==> src/rtl/ex_stage.sv <==
// Execute stage: operand forwarding, single-cycle ALU, 32-iteration multiply/divide
// with an upstream stall, and the registered CMP flag register.
module ex_stage #(
  parameter int WIDTH = 32,
  parameter int ITER  = 32
) (
  input  logic             clk,
  input  logic             rst,
  input  logic             flush,
  input  logic [4:0]       opcode,
  input  logic             cmp,
  input  logic [WIDTH-1:0] rd1,
  input  logic [WIDTH-1:0] rd2,
  input  logic [WIDTH-1:0] imm,
  input  logic             use_imm,
  input  logic [3:0]       ex_rs1,
  input  logic [3:0]       ex_rs2,
  input  logic             mem_fwd_en,
  input  logic [3:0]       mem_fwd_dst,
  input  logic [WIDTH-1:0] mem_fwd_data,
  input  logic             wb_fwd_en,
  input  logic [3:0]       wb_fwd_dst,
  input  logic [WIDTH-1:0] wb_fwd_data,
  output logic [WIDTH-1:0] result,
  output logic [WIDTH-1:0] fwd_b,
  output logic             ex_valid,
  output logic             ex_stall,
  output logic [3:0]       flags
);

  localparam int CW = $clog2(ITER) + 1;

  typedef enum logic [1:0] {IDLE, BUSY, DONE} state_t;

  state_t           state;
  logic [CW-1:0]    cnt;
  logic [WIDTH-1:0] a_reg;
  logic [WIDTH-1:0] b_reg;
  logic [WIDTH-1:0] acc;
  logic [WIDTH-1:0] cmp_a;
  logic [WIDTH-1:0] cmp_b;
  logic [1:0]       md_op;

  logic [WIDTH-1:0] fwd_a;
  logic [WIDTH-1:0] op_a;
  logic [WIDTH-1:0] op_b;
  logic [WIDTH-1:0] alu;
  logic [WIDTH-1:0] md_res;
  logic             is_md;
  logic [WIDTH-1:0] flag_a;
  logic [WIDTH-1:0] flag_b;
  logic [WIDTH-1:0] fdiff;
  logic [3:0]       new_flags;
  logic [WIDTH+1:0] rem_shift;
  logic [WIDTH+1:0] trial;

  // MEM has priority over WB; register 0 is not special.
  always_comb begin
    fwd_a = rd1;
    if (mem_fwd_en && mem_fwd_dst == ex_rs1)
      fwd_a = mem_fwd_data;
    else if (wb_fwd_en && wb_fwd_dst == ex_rs1)
      fwd_a = wb_fwd_data;
    fwd_b = rd2;
    if (mem_fwd_en && mem_fwd_dst == ex_rs2)
      fwd_b = mem_fwd_data;
    else if (wb_fwd_en && wb_fwd_dst == ex_rs2)
      fwd_b = wb_fwd_data;
  end

  assign op_a  = fwd_a;
  assign op_b  = use_imm ? imm : fwd_b;
  assign is_md = (opcode == 5'h09) || (opcode == 5'h0A) || (opcode == 5'h0B);

  always_comb begin
    case (opcode)
      5'h00:   alu = '0;
      5'h01:   alu = op_a + op_b;
      5'h02:   alu = op_a - op_b;
      5'h03:   alu = op_a & op_b;
      5'h04:   alu = op_a | op_b;
      5'h05:   alu = op_a ^ op_b;
      5'h06:   alu = op_a << op_b[4:0];
      5'h07:   alu = op_a >> op_b[4:0];
      5'h08:   alu = WIDTH'($signed(op_a) >>> op_b[4:0]);
      default: alu = op_b;
    endcase
  end

  // Restoring divide step: a_reg shifts the dividend out and the quotient in, acc is the remainder.
  assign rem_shift = {1'b0, acc, a_reg[WIDTH-1]};
  assign trial     = rem_shift - {2'b00, b_reg};

  assign md_res = (md_op == 2'b10) ? a_reg : acc;

  // A multi-cycle op compares its captured operands, since the live forwarding paths have moved on.
  assign flag_a    = (state == DONE) ? cmp_a : op_a;
  assign flag_b    = (state == DONE) ? cmp_b : op_b;
  assign fdiff     = flag_a - flag_b;
  assign new_flags = {fdiff == '0, fdiff[WIDTH-1], flag_a >= flag_b,
                      (flag_a[WIDTH-1] ^ flag_b[WIDTH-1]) & (fdiff[WIDTH-1] ^ flag_a[WIDTH-1])};

  always_comb begin
    result   = '0;
    ex_valid = 1'b0;
    ex_stall = 1'b0;
    if (!rst) begin
      case (state)
        IDLE: begin
          if (is_md && !flush) begin
            ex_stall = 1'b1;
          end else begin
            ex_valid = !flush;
            result   = alu;
          end
        end
        BUSY: ex_stall = 1'b1;
        DONE: begin
          ex_valid = !flush;
          result   = md_res;
        end
        default: ;
      endcase
    end
  end

  always_ff @(posedge clk or posedge rst) begin
    if (rst) begin
      state <= IDLE;
      cnt   <= '0;
      a_reg <= '0;
      b_reg <= '0;
      acc   <= '0;
      cmp_a <= '0;
      cmp_b <= '0;
      md_op <= '0;
      flags <= '0;
    end else begin
      if (cmp && ex_valid)
        flags <= new_flags;
      case (state)
        IDLE: begin
          if (is_md && !flush) begin
            a_reg <= op_a;
            b_reg <= op_b;
            cmp_a <= op_a;
            cmp_b <= op_b;
            acc   <= '0;
            cnt   <= '0;
            md_op <= opcode[1:0];
            state <= BUSY;
          end
        end
        BUSY: begin
          if (flush) begin
            state <= IDLE;
          end else begin
            if (md_op == 2'b01) begin
              acc   <= acc + (b_reg[0] ? a_reg : '0);
              a_reg <= a_reg << 1;
              b_reg <= b_reg >> 1;
            end else begin
              acc   <= trial[WIDTH+1] ? rem_shift[WIDTH-1:0] : trial[WIDTH-1:0];
              a_reg <= {a_reg[WIDTH-2:0], ~trial[WIDTH+1]};
            end
            cnt <= cnt + CW'(1);
            if (cnt == CW'(ITER - 1))
              state <= DONE;
          end
        end
        DONE: state <= IDLE;
        default: state <= IDLE;
      endcase
    end
  end

endmodule

==> config.mk <==
export PLATFORM = asap7
export DESIGN_NAME = ex_stage
export DESIGN_NICKNAME = d
export VERILOG_FILES = /design/src/rtl/ex_stage.sv
export SDC_FILE = /design/constraint.sdc
export NUM_CORES = 1
export LEC_CHECK = 0
export BUFFER_PORTS_ARGS = -buffer_cell BUFx4_ASAP7_75t_R
export CAP_MARGIN = 5
export CORE_ASPECT_RATIO = 0.8
export CORE_UTILIZATION = 57
export CORNER = WC
export DETAILED_ROUTE_END_ITERATION = 8
export GPL_TIMING_DRIVEN = 0
export PLACE_DENSITY = 0.89
export SLEW_MARGIN = 10
export SYNTH_ARGS = -nofsm -noshare
export SYNTH_HDL_FRONTEND = slang
export SYNTH_SLANG_ARGS = --single-unit
==> constraint.sdc <==
# times in ps, capacitances in fF
create_clock -name clk -period 1424 [get_ports clk]
set_input_delay 71.2 -clock clk [delete_from_list [all_inputs] [get_ports clk]]
set_output_delay 71.2 -clock clk [all_outputs]
set_load 2 [all_outputs]
==> metrics.md <==
| Metric | Value |
|---|---|
| Critical Path End Type | output port |
| Syn Area/Cell | approximately 0.11 µm² |
| Cells after Synth | 3763 |
| Worst Tran Pin Value | 240 ps |
| Total gr overflow | 0 |
| Mapped cell area | 429 µm² |
| CP max stage delay | roughly 80 ps |
| Period Utilization, post-route | 0.989 |
| Fraction of registers with async set/reset | 1.00 |
| Sequential area share after synthesis | 0.154 |
| Chip height | 26.5 µm |
| Power Density | between 2000 and 2500 nW/µm² |
| Clock period minus worst slack | around 1400 ps |
| GPL Wtd Cong | 0.744 |
| Dpl hpwl | 13.0 mm |
| Unrepaired setup endpoints after global routing | no |
| Slew Limit Fails | 0 |
| Flop pwr share | 0.172 |
| DRC | 0 |
| GRT Util Overall | 0.215 |
| P_int | 621 µW |
| Number of global-route vias before repair | 35800 |
| Clock group share of total power | 0.116 |
| Vias/cell | about 10 |
| Area leader, netlist | DFFASRHQNx1 |
| Final setup fails | 0 |
| Filler cells | 3762 |
| Hold Fails Final Rpt | 0 |
| # hold bufs at CTS | 0 |
| First-pass GRT wire length | 22.6 mm |
| Clock latency on the worst-skew pair | 123 ps |
| Most Frequent Cell on Critical Path | BUFx2 |
| Placed cell count | 4420 |
| CTS clk-pin slew, worst paths | about 20 ps |
| Worst Skew | 12.8 ps |
| Root Buffer | BUFx8 |
| Distinct cell type count after synthesis | 49 |
| I/O pin count | 258 |
| CTS tree | built |
| Largest net degree at the start of global routing | 62 |
| DR iter-0 viols | 1617 |
| Layout cell share with drive strength beyond 1 | 0.451 |
| Drt pass-1 iters | 5 |
| Hold Crit Class | in -> reg |
| Leakage power | ~5300 nW |
| Vias post-DR | 43400 |
| CP required | 1353 ps |
| Cell row count | 90 |
| Routed len/inst | 3.65 µm |
| Synth top area share | 0.154 |
| Outcome | finished, final reports clean |
| Port Buf Inserts | 255 |
| Switch share | 0.427 |
| Top FF cell, synth | DFFASRHQNx1 |
| Most common cell in the netlist | AO21x1 |
| Die ar. | approximately 870 µm² |
| CP arrival | 1336 ps |
| Die Width | 32.7 µm |
| Cell family with most CP delay | compound AO/OA/AOI/OAI gates |
| Slowest cell on crit path | BUFx2 |
| Hold Slack | ~19 ps |
| Clk sinks | 174 |
| Antenna diodes | 0 |
| Synthesis Warnings | 1 |
| Post-synth top cells | AO21x1 (541), BUFx2 (316), AND2x2 (313) |
| Crit-path max FO | 10 |
| VDD IR max | 0.00147 V |
| Switching power | 466 µW |
| Part of the power in combinational logic | 0.712 |
| Bufs and invs on worst path | 8 |
| FF+latch count, synth | approximately 170 |
| Max Cap Viol | 0 |
| Nature of the critical path startpoint | primary input |
| Nets | roughly 4400 |
| Clock buffer depth | 2 |
| Routed WL | ~16 mm |
| Area contributors post-synth | DFFASRHQNx1 (15%), AO21x1 (11%), XNOR2x2 (6.6%) |
| Initial Utilization | 0.577 |
| Accumulated negative setup slack | 0 ps |
| H-tree depth | 4 |
| Finished Layout Cells | 4450 |
| Cells along the critical path | BUFx4 -> XOR2x2 -> OR5x1 -> BUFx3 -> BUFx6f -> OA21x2 -> AOI22x1 -> BUFx3 -> BUFx2 -> BUFx2 -> BUFx2 -> NOR2x1 -> FAx1 -> MAJx2 -> OA211x2 -> AO211x2 -> AO21x1 -> AO22x1 -> AO221x1 -> XOR2x2 -> AO221x1 -> OA211x2 -> OA21x2 -> BUFx4 |
| Antenna viol nets, final | 0 |
| Core Area | around 740 µm² |
| CP Class | in -> out |
| Synth-to-Final Area Change | 11.5% |
| Num CTS Buffers | 17 |
| Slew margin rel. | 0.251 |
| Max Fclk | 710 MHz |
worst paths after layout:
path	startpoint	to	slack (ps)	cells past startpoint
min in group asynchronous	rst	a_reg[28]$_DFFE_PP0P_	95	4
min	cmp	flags[2]$_DFFE_PP0P_	19	3
max in group asynchronous	rst	cmp_a[27]$_DFFE_PP0P_	1018	7
max reg2reg	b_reg[0]$_DFFE_PP0P_	acc[29]$_DFFE_PP0P_	52	26
max	ex_rs2[0]	result[16]	16	24
min reg2reg	flags[0]$_DFFE_PP0P_	flags[0]$_DFFE_PP0P_	85	1
logic make-up after synthesis:
logic type | after synthesis | synth area share
other | 1 | 0.000102
adder cells (fa/ha/maj) | 78 | 0.0249
AO/OA/AOI/OAI | 1427 | 0.380
AND/OR/NAND/NOR | 1308 | 0.276
XOR/XNOR | 232 | 0.0869
flip-flops | 174 | 0.154
buffers and inverters | 543 | 0.0787
worst min-delay path, delay by kind of cell:
kind,cells,cell delay [ps]
AOI/OAI and AO/OA,2,55
buffers and inverters,1,35
layout by cell type (no fill, tap or decap), types with 7 or more instances in the layout:
cell type,synthesis,final
BUFx4,0,255
AO211x2,13,13
BUFx3,10,15
OR3x1,160,160
NAND3x1,16,16
OR2x2,147,147
NAND2x1,273,273
BUFx16f,0,17
OR4x1,25,25
AND3x1,119,119
OA22x2,23,23
AND4x1,51,51
AND5x1,14,14
OR5x1,12,12
DFFASRHQNx1,174,174
XOR2x2,49,49
NOR3x1,11,11
BUFx2,316,304
TIEHIx1,1,174
AOI221x1,7,7
OAI22x1,14,14
AND2x2,313,313
AOI21x1,87,87
MAJx2,72,72
OA21x2,219,219
AO21x1,541,541
OA31x2,55,55
OA211x2,191,191
AO31x2,19,19
OAI21x1,65,65
XNOR2x2,176,176
AOI211x1,19,19
AOI22x1,15,15
INVx1,212,212
NOR2x1,163,163
AO22x1,43,43
AO221x1,77,77
AO32x1,35,35
per-stage QoR:
stage               worst slack, ps  utilization  total power, mW  instance area [µm²]
floorplan                      1.30            -            0.822                  437
global placement               -129        0.631            0.933                  470
detailed placement             -145        0.633            0.941                  471
CTS                            9.81        0.644             1.07                  479
global route                   1.72        0.644             1.11                  479
finish                         16.4        0.644             1.09                  479
repair_timing:
action                     4_1_cts  5_1_grt
setup buffers                    2        0
gates resized for setup          9        4
setup endpoints to repair       12        7
pin swaps                        2        2
power by group through the flow:
stage | clock network [mW] | registers, mW | logic, mW
floorplan | 0 | 0.182 | 0.640
finish | 0.127 | 0.187 | 0.778
global placement | 0 | 0.188 | 0.745
global route | 0.130 | 0.189 | 0.792
detailed placement | 0 | 0.188 | 0.753
CTS | 0.126 | 0.186 | 0.758
per-layer routing:
metal	global-route usage	wire length, µm
M7	0	7
M6	0.0154	310
M5	0.0634	881
M4	0.152	4150
M3	0.385	6760
M2	0.456	4160
layout make-up:
cell class,count,area (µm²),share of cell area
clock buffers,18,5.51,0.0115
multi-input cells,3045,330,0.688
repair buffers,260,27.4,0.0572
clock inverters,14,2.38,0.00496
tie cells,174,7.61,0.0159
plain buffers,326,24.6,0.0513
inverters,213,9.33,0.0195
well taps,226,6.59,0.0138
flip-flops and latches,174,66.0,0.138
No activity file was read; power rests on OpenSTA's default activity.
